### config.mk
export PLATFORM = ihp-sg13g2
export DESIGN_NAME = tmds_channel_encoder_flat
export DESIGN_NICKNAME = d
export VERILOG_FILES = /design/src/rtl/tmds_channel_encoder_if.sv /design/src/rtl/tmds_channel_encoder.sv /design/src/flat_wrapper.sv
export SDC_FILE = /design/constraint.sdc
export NUM_CORES = 1
export LEC_CHECK = 0
export ABC_AREA = 1
export BUFFER_PORTS_ARGS = -buffer_cell sg13g2_buf_2
export CORE_MARGIN = 24
export CORE_UTILIZATION = 53
export DETAILED_ROUTE_END_ITERATION = 16
export PLACE_DENSITY = 0.77
export SLEW_MARGIN = 20
export SYNTH_ARGS = -nofsm -noshare
export SYNTH_HDL_FRONTEND = slang
export SYNTH_SLANG_ARGS = --single-unit
export TNS_END_PERCENT = 20
### constraint.sdc
create_clock -name clock -period 1.6 [get_ports clock]
set_clock_uncertainty 0.05 [all_clocks]
set_input_delay 0.08 -clock clock [delete_from_list [all_inputs] [get_ports clock]]
set_output_delay 0.08 -clock clock [all_outputs]
set_load 0.1 [all_outputs]
### src/rtl/tmds_channel_encoder_if.sv
// TMDS channel encoder bus: pixel-side inputs plus encoded symbol outputs.
// Latency: none; this interface only bundles wires.
// Backpressure: none; one symbol per clock with no handshake.
//
// Signals:
//   de     - data enable, 1 = video pixel on data
//   ctrl   - control bits {c1,c0}, used while de=0
//   data   - 8-bit pixel component, used while de=1
//   tmds   - 10-bit encoded symbol, bit 0 transmitted first
//   de_out - de delayed to line up with tmds
interface tmds_channel_encoder_if;
    logic       de;
    logic [1:0] ctrl;
    logic [7:0] data;
    logic [9:0] tmds;
    logic       de_out;

    // master drives pixels and consumes symbols (pixel source side)
    modport master (
        output de, ctrl, data,
        input  tmds, de_out
    );

    // slave is the encoder
    modport slave (
        input  de, ctrl, data,
        output tmds, de_out
    );
endinterface

### src/rtl/tmds_channel_encoder.sv
// One TMDS channel: 8b/10b DC-balanced video words while de=1, control tokens while de=0.
// Latency: fixed 3 cycles (input register, transition minimisation, DC balance/output register).
// Backpressure: none; accepts and emits one symbol every clock.
//
// Ports: clock (pixel clock), reset (synchronous, active-high),
//        bus (tmds_channel_encoder_if.slave: de/ctrl/data in, tmds/de_out out).
// Parameter CHANNEL (0..2) only selects the guard-band code.
// Optional macro TMDS_GUARD_BAND_EN: control slots that precede video by one or
// two slots emit the video guard band instead of their control token.
module tmds_channel_encoder #(
    parameter int CHANNEL = 0
) (
    input  logic                  clock,
    input  logic                  reset,
    tmds_channel_encoder_if.slave bus
);

    localparam logic [9:0] TOK_00 = 10'b1101010100;
    localparam logic [9:0] TOK_01 = 10'b0010101011;
    localparam logic [9:0] TOK_10 = 10'b0101010100;
    localparam logic [9:0] TOK_11 = 10'b1010101011;

`ifdef TMDS_GUARD_BAND_EN
    localparam logic [9:0] GUARD = (CHANNEL == 1) ? 10'b0100110011 : 10'b1011001100;
`endif

    if (CHANNEL < 0 || CHANNEL > 2) begin : g_bad_channel
        $error("tmds_channel_encoder: CHANNEL must be 0..2");
    end

    // stage 0: input register
    logic       r_de0;
    logic [1:0] r_ctrl0;
    logic [7:0] r_data0;

    // stage 1: transition-minimised word
    logic       r_de1;
    logic [1:0] r_ctrl1;
    logic [8:0] r_qm1;

    // stage 2: output register and running disparity
    logic [9:0]        r_tmds;
    logic              r_de_out;
    logic signed [4:0] r_cnt;

    logic [3:0]        w_n1_d;
    logic              w_use_xnor;
    logic [8:0]        w_qm;
    logic [3:0]        w_n1_q;
    logic signed [5:0] w_diff;      // n1 - n0 of q_m[7:0]
    logic signed [5:0] w_cnt;
    logic signed [5:0] w_cnt_next;
    logic [9:0]        w_video;
    logic [9:0]        w_token;

    // Transition minimisation: XNOR chain when the byte is ones-heavy.
    always_comb begin
        w_n1_d     = 4'($countones(r_data0));
        w_use_xnor = (w_n1_d > 4'd4) || ((w_n1_d == 4'd4) && !r_data0[0]);
        w_qm       = '0;
        w_qm[0]    = r_data0[0];
        for (int i = 1; i < 8; i++) begin
            w_qm[i] = w_use_xnor ? ~(w_qm[i-1] ^ r_data0[i]) : (w_qm[i-1] ^ r_data0[i]);
        end
        w_qm[8] = ~w_use_xnor;
    end

    // DC balance: choose inversion from the sign of the running disparity.
    always_comb begin
        w_n1_q = 4'($countones(r_qm1[7:0]));
        w_diff = $signed({1'b0, w_n1_q, 1'b0}) - 6'sd8;
        w_cnt  = {r_cnt[4], r_cnt};
        if ((w_cnt == 6'sd0) || (w_diff == 6'sd0)) begin
            w_video    = {~r_qm1[8], r_qm1[8], r_qm1[8] ? r_qm1[7:0] : ~r_qm1[7:0]};
            w_cnt_next = w_cnt + (r_qm1[8] ? w_diff : -w_diff);
        end else if (((w_cnt > 6'sd0) && (w_diff > 6'sd0)) ||
                     ((w_cnt < 6'sd0) && (w_diff < 6'sd0))) begin
            w_video    = {1'b1, r_qm1[8], ~r_qm1[7:0]};
            w_cnt_next = w_cnt + (r_qm1[8] ? 6'sd2 : 6'sd0) - w_diff;
        end else begin
            w_video    = {1'b0, r_qm1[8], r_qm1[7:0]};
            w_cnt_next = w_cnt + w_diff - (r_qm1[8] ? 6'sd0 : 6'sd2);
        end
    end

    always_comb begin
        case (r_ctrl1)
            2'b00:   w_token = TOK_00;
            2'b01:   w_token = TOK_01;
            2'b10:   w_token = TOK_10;
            default: w_token = TOK_11;
        endcase
    end

    always_ff @(posedge clock) begin
        if (reset) begin
            r_de0    <= 1'b0;
            r_ctrl0  <= 2'b00;
            r_data0  <= 8'h00;
            r_de1    <= 1'b0;
            r_ctrl1  <= 2'b00;
            r_qm1    <= 9'h000;
            r_tmds   <= TOK_00;
            r_de_out <= 1'b0;
            r_cnt    <= 5'sd0;
        end else begin
            r_de0    <= bus.de;
            r_ctrl0  <= bus.ctrl;
            r_data0  <= bus.data;
            r_de1    <= r_de0;
            r_ctrl1  <= r_ctrl0;
            r_qm1    <= w_qm;
            r_de_out <= r_de1;
            if (r_de1) begin
                r_tmds <= w_video;
                r_cnt  <= w_cnt_next[4:0];
            end else begin
                // disparity never carries across a control period
                r_cnt <= 5'sd0;
`ifdef TMDS_GUARD_BAND_EN
                // next slot sits in stage 0, the one after is on the input
                if (r_de0 || bus.de) begin
                    r_tmds <= GUARD;
                end else begin
                    r_tmds <= w_token;
                end
`else
                r_tmds <= w_token;
`endif
            end
        end
    end

    assign bus.tmds   = r_tmds;
    assign bus.de_out = r_de_out;

endmodule

### src/flat_wrapper.sv
// flat-port wrapper written by rule: the top's interface ports become plain ports
module tmds_channel_encoder_flat 
#(
    parameter int CHANNEL = 0
)
  (clock, reset, bus_de, bus_ctrl, bus_data, bus_tmds, bus_de_out);
  tmds_channel_encoder_if bus_i ();
  input  logic clock;
  input  logic reset;
  input wire logic [$bits(bus_i.de)-1:0] bus_de;
  input wire logic [$bits(bus_i.ctrl)-1:0] bus_ctrl;
  input wire logic [$bits(bus_i.data)-1:0] bus_data;
  output wire logic [$bits(bus_i.tmds)-1:0] bus_tmds;
  output wire logic [$bits(bus_i.de_out)-1:0] bus_de_out;
  assign bus_i.de = bus_de;
  assign bus_i.ctrl = bus_ctrl;
  assign bus_i.data = bus_data;
  assign bus_tmds = bus_i.tmds;
  assign bus_de_out = bus_i.de_out;
  tmds_channel_encoder #(.CHANNEL(CHANNEL)) u_core (.clock(clock), .reset(reset), .bus(bus_i));
endmodule
==> summary.md, run 1 <==
| Metric | Value |
|---|---|
| Max-fanout violation count | 0 |
| Number of port buffers | 23 |
| Tmin final | 1.82 ns |
| Xor/xnor share of the synthesized area | 0.108 |
| Largest area contributor in the netlist | dfrbpq_1 |
| Layout area overhead | 36.8% |
| Worst setup SP type | register |
| RePlAce Congestion | 0.465 |
| Largest family of logic cells by synthesized area | simple AND/OR/NAND/NOR gates |
| Clock Path Buffers | 2 |
| Final hold viol count | 0 |
| Final period utilization | 1.14 |
| Top post-synthesis cells by area | dfrbpq_1 44%, nand2_1 12%, xnor2_1 6.9%, nand3_1 6.1%, nor2_1 5.0% |
| Fillers | 337 |
| Total design power | 0.00327 W |
| Crit Path Max Fanout | 4 |
| Die X | 137 µm |
| Setup crit end kind | register |
| Largest net degree at the start of global routing | 9 |
| Register Area | 0.00187 mm² |
| Cell Area, Synth | 0.00419 mm² |
| DRC Markers | 0 |
| Tapcell count | 0 |
| Comb pwr share | 0.430 |
| CTS tree | built |
| Clk sinks | 38 |
| Clock Latency Late Sink | 0.22 ns |
| Yosys top cell area share | 0.445 |
| Post-synthesis sequential area ratio | 0.445 |
| Leak | 139 nW |
| Multi-input gate area | 0.00227 mm² |
| TritonCTS Buffers | 9 |
| Grt ovf | 0 |
| Initial antenna violation count | 0 |
| Sequential Power Share | 0.427 |
| Critical Path Source | u_core.r_qm1[5]$_SDFF_PP0_ |
| Final slew viol count | 0 |
| I/O pin count | 24 |
| DRT iter0 DRCs | 152 |
| Share of layout cells above drive strength 1 | 0.195 |
| Via count | 2221 |
| Mux cell area share after synthesis | 0 |
| Post-route cell area | 0.00572 mm² |
| Post-synthesis compound-gate area fraction | 0.0637 |
| Sw Share | 0.319 |
| Worst EP required | 1.65 ns |
| Die Y-Extent | 137 µm |
| VDD IR max | 6.42 mV |
| Placed Area | 0.00514 mm² |
| Vias in the first global route | 2099 |
| Yosys cell types | 25 |
| Unrepaired setup endpoints after global routing | yes |
| H-tree depth | 3 |
| Total die area | 0.0187 mm² |
| Rel. slew slack | 0.851 |
| Setup CP Type | reg -> reg |
| Final setup vio count | 17 |
| R2r startpoint | u_core.r_qm1[5]$_SDFF_PP0_ |
| Synth Instances | 298 |
| Hold Path Class | in -> reg |
| Initial Utilization | 0.567 |
| Drt pass-1 iters | 4 |
| CORE AREA | 0.00738 mm² |
| Reg2Reg Setup Slack | -0.22 ns |
| Placement row count | 22 |
| Max Freq | 0.549 GHz |
| Reg-to-Reg End | u_core.bus.tmds[6]$_SDFF_PP1_ |
| Internal power | 0.00222 W |
| Status | complete, but fails checks |
| Clock Pin Slew Worst Setup and Hold Paths | 0.04 ns |
| R2R depth | 16 |
| GRT Total Usage | 0.0559 |
| Via-per-instance ratio | 4.82 |
| CP Data Arrival Time | 1.87 ns |
| Clk root buf | buf_4 |
| Failing checks | setup timing |
| Clock power frac | 0.143 |
| Final HPWL DP | 5.73 mm |
| Nets | 469 |
| NetSw | 0.00104 W |
| Ys Warns | 1 |
| Worst setup endpoint | u_core.bus.tmds[6]$_SDFF_PP1_ |
| Syn avg cell area | 14.0 µm² |
| Antenna diode count | 0 |
| Worst slew pin tran | 0.373 ns |
| Max-cap viol count | 0 |
| Final wirelength | 7.77 mm |
| Post-synthesis simple-gate area fraction | 0.347 |
| First-pass GRT wire length | 12.4 mm |
| Drt wl/cell | 16.9 µm |
| Number of routed nets with antenna violations | 0 |
| Cell Pwr Density | 571 mW/mm² |
| Fin worst setup slack | -0.220 ns |
| Hold Path Stages | 2 |
| Flops & latches, synth | 38 |
Yosys cell counts (all sizes together):
cell type and n:
nand2b 12, buf 3, xnor2 20, nand4 1, and2 2, nand3b 3, or2 1, tiehi 1
o21ai 6, dfrbpq 38, nand3 28, inv 22, a21o 2, a22oi 2, nor2b 18, xor2 11
a21oi 17, nor2 31, nand2 80
registers in the layout, summed over array words and instances (netlist names):
name	flops
u_core.r_ctrl0	2
u_core.r_cnt	4
u_core.r_data0	8
u_core.r_de1	1
u_core.r_ctrl1	2
u_core.r_qm1	9
u_core.r_de0	1
u_core.bus.de_out	1
u_core.bus.tmds	10
critical path, stage by stage, from the launching register on:
cell	delay (ns)
dfrbpq_2	0.22
nand2_2	0.07
xnor2_1	0.12
xnor2_1	0.17
nand2_2	0.10
nor2b_2	0.11
nand2_2	0.05
nand3_1	0.12
nand2b_2	0.15
nand2_2	0.07
nor2_2	0.05
a21oi_2	0.11
buf_2	0.12
inv_4	0.03
nand2b_1	0.03
nand3_1	0.08
nand2_1	0.04
per-layer routing:
metal   up-vias  wire length [µm]  global-route usage
Metal5        -                 0                   0
Metal4        0               341             0.00166
Metal3       64              2860              0.0794
Metal2      892              4570               0.151
Metal1     1265                 -                   -
metrics by stage:
| step | hold slack, ns | cells | TNS (ns) | util | setup WS [ns] |
|---|---|---|---|---|---|
| global placement | 0.183 | 419 | -1.26 | 0.696 | -0.112 |
| global route | 0.0134 | 461 | -5.18 | 0.775 | -0.345 |
| finish | 0.0144 | 461 | -2.75 | 0.775 | -0.220 |
| CTS | 0.00709 | 455 | -1.78 | 0.759 | -0.145 |
| floorplan | 0.111 | 335 | -0.621 | - | -0.0750 |
| detailed placement | 0.185 | 419 | -2.08 | 0.696 | -0.182 |
layout by cell type, fill, tap and decap left out, types with 2 or more instances in the layout:
master	n
dfrbpq_1	32
and2_1	2
buf_1	76
nand2_1	52
a21o_1	2
xor2_1	11
tiehi	38
nor2_1	25
nor2_2	6
buf_4	10
inv_2	2
dlygate4sd3_1	11
nand3_1	28
nand2b_1	10
buf_2	29
a22oi_1	2
a21oi_2	4
nand2_2	28
inv_1	21
nor2b_1	17
o21ai_1	6
dfrbpq_2	6
nand3b_1	3
xnor2_1	20
a21oi_1	13
nand2b_2	2
logic make-up (layout without fill, tap and decap cells):
group	Yosys count	in the layout
simple gates	176	176
other cells	1	38
compound gates	27	27
flops	38	38
buf+inv	25	151
xor+xnor	31	31
how the worst min path moves through the flow:
| stage | startpoint | end | slack [ns] |
|---|---|---|---|
| after CTS | reset | u_core.bus.de_out$_SDFF_PP0_ | 0.007 |
| after floorplan | reset | u_core.bus.de_out$_SDFF_PP0_ | 0.11 |
| after global placement | bus_data[5] | u_core.r_data0[5]$_SDFF_PP0_ | 0.18 |
| after global routing | reset | u_core.bus.de_out$_SDFF_PP0_ | 0.01 |
| after detailed placement | bus_data[6] | u_core.r_data0[6]$_SDFF_PP0_ | 0.19 |
| final | reset | u_core.bus.de_out$_SDFF_PP0_ | 0.01 |
area by class of cell:
class                           instances  area share
Inverter                               22      0.0225
Clock buffer                           14      0.0292
Clock inverter                          2     0.00190
Sequential cell                        38       0.327
Timing Repair Buffer                  113       0.174
Multi-Input combinational cell        234       0.397
Tie cell                               38      0.0482
power groups by stage:
stage          Sequential, W  Clock, W  Combinational, W
3_3_place_gp         0.00141         0           0.00117
5_1_grt              0.00140  0.000526           0.00155
2_1_floorplan        0.00145         0          0.000808
3_5_place_dp         0.00141         0           0.00121
6_report             0.00140  0.000467           0.00140
4_1_cts              0.00139  0.000485           0.00130
what timing repair did:
| action | CTS | global route |
|---|---|---|
| hold buffers | 11 | 0 |
| endpoints found under the setup margin | 17 | 18 |
| setup buffers | 9 | 6 |
| pin swaps | 11 | 13 |
| hold endpoints to repair | 11 | 0 |
| gates resized for setup | 11 | 22 |
(Power assumes the default switching activity.)
==> run 2, diff against run 1 <==
--- a/config.mk
+++ b/config.mk
@@ -5,12 +5,11 @@
 export SDC_FILE = /design/constraint.sdc
 export NUM_CORES = 1
 export LEC_CHECK = 0
-export ABC_AREA = 1
 export BUFFER_PORTS_ARGS = -buffer_cell sg13g2_buf_2
 export CORE_MARGIN = 24
-export CORE_UTILIZATION = 53
+export CORE_UTILIZATION = 55
 export DETAILED_ROUTE_END_ITERATION = 16
-export PLACE_DENSITY = 0.77
+export PLACE_DENSITY = 0.79
 export SLEW_MARGIN = 20
 export SYNTH_ARGS = -nofsm -noshare
 export SYNTH_HDL_FRONTEND = slang
==> run 2 against run 1 <==
  * The flow still finishes with violations (setup timing)
  * Cell area is 12% higher
  * Sequential cell count stayed put
  * Via count is 20% higher
  * Wire length is 21% higher
  * Die area is 7.0% higher
  * Global-route usage is 1.2 points higher
  * Sequential share of layout area is 3.4 points lower
  * Worst setup slack worse by 0.18 ns
  * Fmax is 9.2% lower
  * Synthesized area is 15% higher
  * Critical endpoint is now u_core.r_cnt[3]$_SDFF_PP0_
  * Sequential power hardly changed
==> summary.md, run 2 <==
| Metric | Value |
|---|---|
| Status | complete, but fails checks (unchanged) |
| Failing checks | setup timing (unchanged) |
| Flops & latches, synth | 38 (unchanged) |
| Total die area | 0.0200 mm² (was 0.0187 mm²) |
| Vias in the first global route | 2589 (was 2099) |
| Max-fanout violation count | 0 (unchanged) |
| Initial antenna violation count | 0 (unchanged) |
| Nets | 499 (was 469) |
| GRT Total Usage | 0.0678 (was 0.0559) |
| Unrepaired setup endpoints after global routing | yes (unchanged) |
| R2r startpoint | u_core.r_qm1[7]$_SDFF_PP0_ (was u_core.r_qm1[5]$_SDFF_PP0_) |
| Antenna diode count | 0 (unchanged) |
| Largest register FFs | 10 (unchanged) |
| Fin worst setup slack | -0.405 ns (was -0.220 ns) |
| Clk sinks | 38 (unchanged) |
| DRC Markers | 0 (unchanged) |
| Tmin final | 2.00 ns (was 1.82 ns) |
| Clk root buf | buf_4 (unchanged) |
| Final HPWL DP | 6.58 mm (was 5.73 mm) |
| Drt wl/cell | 19.2 µm (was 16.9 µm) |
| Yosys cell types | 35 (was 25) |
| Number of port buffers | 23 (unchanged) |
| Crit Path Max Fanout | 4 (unchanged) |
| Hold Slack | 0.218 ns (was 0.0144 ns) |
| Most common cell in the netlist | dfrbpq_1 (was nand2_1) |
| Setup crit end kind | register (unchanged) |
| Final period utilization | 1.25 (was 1.14) |
| Non-filler cells, final | 491 (was 461) |
| Clock Latency Late Sink | 0.23 ns (was 0.22 ns) |
| Leading cell type in the layout, fill and taps excluded | buf_1 (unchanged) |
| Clock Pin Slew Worst Setup and Hold Paths | 0.05 ns (was 0.04 ns) |
| Setup CP Type | reg -> reg (unchanged) |
| Critical path depth in cells | 15 (was 16) |
| Grt ovf | 0 (unchanged) |
| Max Freq | 0.499 GHz (was 0.549 GHz) |
| Leak | 173 nW (was 139 nW) |
| H-tree depth | 3 (unchanged) |
| Ys Warns | 1 (unchanged) |
| I/O pin count | 24 (unchanged) |
| Post-synthesis sequential area ratio | 0.387 (was 0.445) |
| Die Y-Extent | 142 µm (was 137 µm) |
| Buf/Inv on CP | 5 (was 2) |
| Rel. slew slack | 0.890 (was 0.851) |
| Yosys top cell area share | 0.387 (was 0.445) |
| Most frequent cells in the layout | 88 x buf_1, 39 x buf_2, 38 x tiehi (was 76 x buf_1, 52 x nand2_1, 38 x tiehi) |
| Worst path cell trace | xnor2_1 -> xnor2_1 -> buf_1 -> buf_1 -> buf_1 -> xnor2_1 -> xnor2_1 -> buf_1 -> buf_1 -> nand2_1 -> a21oi_2 -> o21ai_1 -> a22oi_1 -> or3_1 -> nand3b_1 (was nand2_2 -> xnor2_1 -> xnor2_1 -> nand2_2 -> nor2b_2 -> nand2_2 -> nand3_1 -> nand2b_2 -> nand2_2 -> nor2_2 -> a21oi_2 -> buf_2 -> inv_4 -> nand2b_1 -> nand3_1 -> nand2_1) |
| Final wirelength | 9.40 mm (was 7.77 mm) |
| First-pass GRT wire length | 15.3 mm (was 12.4 mm) |
| Layout area overhead | 32.6% (was 36.8%) |
| Number of routed nets with antenna violations | 0 (unchanged) |
| Max-cap viol count | 0 (unchanged) |
| VDD IR max | 4.23 mV (was 6.42 mV) |
| CORE AREA | 0.00845 mm² (was 0.00738 mm²) |
| Placement row count | 24 (was 22) |
| CTS tree | built (unchanged) |
| Util after Layout | 0.756 (was 0.775) |
| Final slew viol count | 0 (unchanged) |
| Worst EP required | 1.66 ns (was 1.65 ns) |
| R2R depth | 15 (was 16) |
| RePlAce Congestion | 0.492 (was 0.465) |
| Syn avg cell area | 15.4 µm² (was 14.0 µm²) |
| Slowest stage cell on the critical path | dfrbpq_2 (unchanged) |
| Worst setup endpoint | u_core.r_cnt[3]$_SDFF_PP0_ (was u_core.bus.tmds[6]$_SDFF_PP1_) |
| Prevailing post-synth register cell | dfrbpq_1 (unchanged) |
| Crit-path most repeated cell | buf_1 (was nand2_2) |
| Largest area contributor in the netlist | dfrbpq_1 (unchanged) |
| Post-synth top cells | 38 x dfrbpq_1, 28 x xnor2_1, 27 x nand2_1 (was 71 x nand2_1, 38 x dfrbpq_1, 29 x nor2_1) |
| DRT iter0 DRCs | 278 (was 152) |
| Cell Pwr Density | 562 mW/mm² (was 571 mW/mm²) |
| Via count | 2664 (was 2221) |
| Share of layout cells above drive strength 1 | 0.163 (was 0.195) |
| TritonCTS Buffers | 9 (unchanged) |
| CP Data Arrival Time | 2.07 ns (was 1.87 ns) |
| Top post-synthesis cells by area | dfrbpq_1 39%, xnor2_1 8.4%, o21ai_1 4.9%, xor2_1 4.5%, a21oi_1 4.5% (was dfrbpq_1 44%, nand2_1 12%, xnor2_1 6.9%, nand3_1 6.1%, nor2_1 5.0%) |
| Via-per-instance ratio | 5.43 (was 4.82) |
| Critical Path Source | u_core.r_qm1[7]$_SDFF_PP0_ (was u_core.r_qm1[5]$_SDFF_PP0_) |
| Final setup vio count | 15 (was 17) |
| Cell Area, Synth | 0.00481 mm² (was 0.00419 mm²) |
| Synth Instances | 312 (was 298) |
| Final hold viol count | 0 (unchanged) |
| Drt pass-1 iters | 4 (unchanged) |
| Tapcell count | 0 (unchanged) |
| Hold Path Class | reg -> reg (was in -> reg) |
| Clock Path Buffers | 2 (unchanged) |
| Worst setup SP type | register (unchanged) |
| Cell family with most CP delay | XOR/XNOR gates (was simple AND/OR/NAND/NOR gates) |
| CP peak stage delay | 0.20 ns (was 0.22 ns) |
| Post-Place Cells | 441 (was 419) |
| Largest net degree at the start of global routing | 9 (unchanged) |
| Reg2Reg Setup Slack | -0.40 ns (was -0.22 ns) |
| Worst slew pin tran | 0.276 ns (was 0.373 ns) |
| Initial Utilization | 0.570 (was 0.567) |
| Die X | 142 µm (was 137 µm) |
| Reg-to-Reg End | u_core.r_cnt[3]$_SDFF_PP0_ (was u_core.bus.tmds[6]$_SDFF_PP1_) |
==> run 2: cell types whose count changed after synthesis, sizes merged, moves of 6 or more <==
| cell | change |
|---|---|
| nand3 | -23 |
| xnor2 | +8 |
| nand2b | -8 |
| buf | +18 |
| a21oi | +8 |
| o21ai | +20 |
| nor3 | +7 |
| nand2 | -53 |
| mux2 | +8 |
| and2 | +8 |
| inv | -11 |
| a21o | +6 |
==> run 2: layout make-up <==
type / count / area [µm²]
clock inverters: 2 / 10.9
inverters: 11 / 59.9
tie cells: 38 / 276
multi-input cells: 241 / 2600
repair buffers: 147 / 1400
fillers: 383 / 2060
clock buffers: 14 / 167
flip-flops and latches: 38 / 1870
==> run 2: cell families (layout without fill, tap and decap cells) <==
| family | after synthesis | in the layout | synth area share |
|---|---|---|---|
| AO/OA/AOI/OAI | 68 | 68 | 0.142 |
| XOR/XNOR | 43 | 43 | 0.130 |
| buffers and inverters | 32 | 174 | 0.0837 |
| flip-flops | 38 | 38 | 0.387 |
| multiplexers | 8 | 8 | 0.0317 |
| other | 1 | 38 | 0.00151 |
| AND/OR/NAND/NOR | 122 | 122 | 0.224 |
==> run 2: worst register-to-register path, stage by stage (launching register included) <==
cell,delay [ns]
dfrbpq_2,0.20
xnor2_1,0.11
xnor2_1,0.17
buf_1,0.10
buf_1,0.06
buf_1,0.07
xnor2_1,0.12
xnor2_1,0.18
buf_1,0.14
buf_1,0.10
nand2_1,0.09
a21oi_2,0.09
o21ai_1,0.08
a22oi_1,0.13
or3_1,0.12
nand3b_1,0.07
==> run 2: power breakdown <==
| part | internal, W | switching (W) |
|---|---|---|
| clock | 0.000245 | 0.000235 |
| sequential | 0.00137 | 0.0000428 |
| combinational | 0.000829 | 0.000870 |
==> run 2: timing repair <==
| action | 4_1_cts | 5_1_grt |
|---|---|---|
| hold buffers | 15 | 0 |
| setup buffers | 14 | 5 |
| pin swaps | 21 | 13 |
| endpoints found under the hold margin | 13 | 0 |
| resized for setup | 21 | 9 |
| endpoints found under the setup margin | 17 | 17 |
| gates cloned | 0 | 0 |
==> run 2: how the worst min path moves through the flow <==
stage                     cells after the start                           end                         start
after CTS                                     1  u_core.r_ctrl1[1]$_SDFF_PP0_  u_core.r_ctrl0[1]$_SDFF_PP0_
after global placement                        2  u_core.r_data0[3]$_SDFF_PP0_                   bus_data[3]
final                                         1  u_core.r_ctrl1[1]$_SDFF_PP0_  u_core.r_ctrl0[1]$_SDFF_PP0_
after floorplan                               1    u_core.r_qm1[8]$_SDFF_PP0_                         reset
after detailed placement                      2  u_core.r_data0[1]$_SDFF_PP0_                   bus_data[1]
after global routing                          1  u_core.r_ctrl1[1]$_SDFF_PP0_  u_core.r_ctrl0[1]$_SDFF_PP0_
==> run 2: routing by layer <==
layer | share of wire | global-route usage | routed length, µm
Metal3 | 0.36 | 0.0864 | 3410
Metal4 | 0.073 | 0.00492 | 691
Metal2 | 0.56 | 0.194 | 5280
Metal5 | 0.0031 | 0 | 29
==> run 2: per-stage QoR <==
step	worst slack, ns	setup TNS [ns]	area (µm²)	total power (W)
2_1_floorplan	-0.411	-4.72	5090	0.00246
3_3_place_gp	-0.311	-3.47	5670	0.00278
3_5_place_dp	-0.432	-3.94	5670	0.00282
4_1_cts	-0.318	-3.49	6300	0.00348
5_1_grt	-0.529	-6.36	6380	0.00381
6_report	-0.405	-4.03	6380	0.00359
==> run 3, diff against run 2 <==
--- a/config.mk
+++ b/config.mk
@@ -7,9 +7,9 @@
 export LEC_CHECK = 0
 export BUFFER_PORTS_ARGS = -buffer_cell sg13g2_buf_2
 export CORE_MARGIN = 24
-export CORE_UTILIZATION = 55
+export CORE_UTILIZATION = 60
 export DETAILED_ROUTE_END_ITERATION = 16
-export PLACE_DENSITY = 0.79
+export PLACE_DENSITY = 0.81
 export SLEW_MARGIN = 20
 export SYNTH_ARGS = -nofsm -noshare
 export SYNTH_HDL_FRONTEND = slang
==> constraint.sdc (replaced) <==
create_clock -name clock -period 1.9 [get_ports clock]
set_clock_uncertainty 0.05 [all_clocks]
set_input_delay 0.095 -clock clock [delete_from_list [all_inputs] [get_ports clock]]
set_output_delay 0.095 -clock clock [all_outputs]
set_load 0.1 [all_outputs]
==> run 3 against run 2 <==
  * The run still ends with setup timing unresolved
  * Global-route usage fell by 0.78 points
  * Wire length is 13% lower
  * Cell area down 6.7%
  * Register-to-register slack better by 0.34 ns
  * First-iteration DRC count shrank 32%
  * Combinational power decreased by 30%
  * Largest cell class unchanged
  * Critical path depth shrank 1
  * Fmax up 2.3%
  * Die area is 5.5% lower
  * Count of clock-buffer cells in the layout did not move
  * Highest routed layer is now Metal4
==> summary.md, run 3 (same netlist as run 2, synthesis figures left out) <==
| Metric | Value |
|---|---|
| Largest register FFs | 10 (unchanged) |
| CTS tree | built (unchanged) |
| Setup CP Type | reg -> reg (unchanged) |
| Worst setup SP type | register (unchanged) |
| Final setup vio count | 11 (was 15) |
| Clock Path Buffers | 2 (unchanged) |
| Drt pass-1 iters | 4 (unchanged) |
| Rel. slew slack | 0.896 (was 0.890) |
| Status | complete, but fails checks (unchanged) |
| Nets | 454 (was 499) |
| RePlAce Congestion | 0.492 (about the same) |
| Largest net degree at the start of global routing | 9 (unchanged) |
| H-tree depth | 3 (unchanged) |
| Hold Path Class | reg -> reg (unchanged) |
| Share of layout cells above drive strength 1 | 0.152 (was 0.163) |
| Layout area overhead | 23.7% (was 32.6%) |
| Via-per-instance ratio | 5.42 (was 5.43) |
| Placement row count | 23 (was 24) |
| CP Data Arrival Time | 2.03 ns (was 2.07 ns) |
| DRT iter0 DRCs | 188 (was 278) |
| Number of routed nets with antenna violations | 0 (unchanged) |
| Post-route cell area | 0.00595 mm² (was 0.00638 mm²) |
| Multi-input gate area | 0.00257 mm² (was 0.00260 mm²) |
| Number of port buffers | 23 (unchanged) |
| Grt ovf | 0 (unchanged) |
| Drt wl/cell | 18.3 µm (was 19.2 µm) |
| Clock Pin Slew Worst Setup and Hold Paths | 0.05 ns (about the same) |
| Crit Path Max Fanout | 8 (was 4) |
| Tapcell count | 0 (unchanged) |
| Initial antenna violation count | 0 (unchanged) |
| Clock Latency Late Sink | 0.23 ns (about the same) |
| TritonCTS Buffers | 9 (unchanged) |
| Placed Area | 0.00538 mm² (was 0.00567 mm²) |
| Util after Layout | 0.767 (was 0.756) |
| Total die area | 0.0189 mm² (was 0.0200 mm²) |
| Final period utilization | 1.03 (was 1.25) |
| DRC Markers | 0 (unchanged) |
| Setup crit end kind | register (unchanged) |
| First-pass GRT wire length | 13.3 mm (was 15.3 mm) |
| Vias in the first global route | 2306 (was 2589) |
| Final slew viol count | 0 (unchanged) |
| Leading cell type in the layout, fill and taps excluded | buf_1 (unchanged) |
| Die X | 138 µm (was 142 µm) |
| Initial Utilization | 0.620 (was 0.570) |
| Worst slew pin tran | 0.261 ns (was 0.276 ns) |
| I/O pin count | 24 (unchanged) |
| VDD IR max | 3.14 mV (was 4.23 mV) |
| Cell Pwr Density | 467 mW/mm² (was 562 mW/mm²) |
| Most frequent cells in the layout | 55 x buf_1, 38 x tiehi, 33 x buf_2 (was 88 x buf_1, 39 x buf_2, 38 x tiehi) |
| Final hold viol count | 0 (unchanged) |
| Setup TNS | -0.395 ns (was -4.03 ns) |
| Max-fanout violation count | 0 (unchanged) |
| Failing checks | setup timing (unchanged) |
| Final wirelength | 8.16 mm (was 9.40 mm) |
| Max Freq | 0.510 GHz (was 0.499 GHz) |
| GRT Total Usage | 0.0600 (was 0.0678) |
| Tmin final | 1.96 ns (was 2.00 ns) |
| Register Area | 0.00187 mm² (unchanged) |
| Clk sinks | 38 (unchanged) |
| Hold Slack | 0.211 ns (was 0.218 ns) |
| Worst EP required | 1.97 ns (was 1.66 ns) |
| Final HPWL DP | 5.93 mm (was 6.58 mm) |
| Die Y-Extent | 138 µm (was 142 µm) |
| Max-cap viol count | 0 (unchanged) |
| Clk root buf | buf_4 (unchanged) |
| Leak | 149 nW (was 173 nW) |
| Fillers | 360 (was 383) |
| Unrepaired setup endpoints after global routing | yes (unchanged) |
| Via count | 2419 (was 2664) |
| Fin worst setup slack | -0.0607 ns (was -0.405 ns) |
| Antenna diode count | 0 (unchanged) |
| CORE AREA | 0.00776 mm² (was 0.00845 mm²) |
-- run 3: changes by cell type in the layout (fill, tap and decap cells not counted), moves of 2 or more --
cell / delta
buf_2: -6
nand2_2: +2
a21oi_1: +5
buf_8: -2
buf_1: -33
dlygate4sd3_1: -3
a21oi_2: -5
nand2_1: -2
-- run 3: final timing paths --
kind | start | endpoint | slack, ns | cells after the start
hold / removal | u_core.r_de0$_SDFF_PP0_ | u_core.r_de1$_SDFF_PP0_ | 0.21 | 1
hold reg to reg | u_core.r_de0$_SDFF_PP0_ | u_core.r_de1$_SDFF_PP0_ | 0.21 | 1
setup / recovery | u_core.r_qm1[2]$_SDFF_PP0_ | u_core.bus.tmds[4]$_SDFF_PP1_ | -0.06 | 14
setup reg to reg | u_core.r_qm1[2]$_SDFF_PP0_ | u_core.bus.tmds[4]$_SDFF_PP1_ | -0.06 | 14
-- run 3: timing repair --
item / CTS / global route
resized for setup: 4 / 14
endpoints found under the hold margin: 11 / 0
hold buffers: 12 / 0
pin swaps: 6 / 11
gates cloned: 0 / 0
endpoints found under the setup margin: 11 / 17
setup buffers: 10 / 8
-- run 3: per-stage QoR --
step,worst slack [ns],std cells,total power [W]
global route,-0.190,446,0.00295
CTS,0.00150,438,0.00272
global placement,-0.0455,400,0.00224
detailed placement,-0.0672,400,0.00226
floorplan,-0.111,349,0.00207
finish,-0.0607,446,0.00278
-- run 3: routing by layer --
layer   track usage  wire, µm
Metal3       0.0850      3230
Metal5            0         0
Metal4            0       464
Metal2        0.165      4470
-- run 3: layout make-up --
cell class                 count  area share
inverter                      11      0.0101
timing repair buffer         102       0.167
tie                           38      0.0463
clock buffer                  14      0.0280
multi-input combinational    241       0.432
sequential                    38       0.315
clock inverter                 2     0.00183
-- run 3: where the power goes --
group	switching (W)	internal, W
registers	0.0000397	0.00115
logic	0.000621	0.000569
clock network	0.000193	0.000206
-- run 3: critical path: stages, from the launching register on --
cell	delay, ns
dfrbpq_2	0.20
buf_8	0.08
or2_1	0.13
buf_1	0.08
and4_1	0.11
nor4_2	0.14
a22oi_1	0.13
buf_2	0.11
buf_1	0.07
a21o_2	0.14
a21oi_2	0.08
mux2_1	0.21
buf_8	0.11
xnor2_1	0.09
a21o_1	0.12
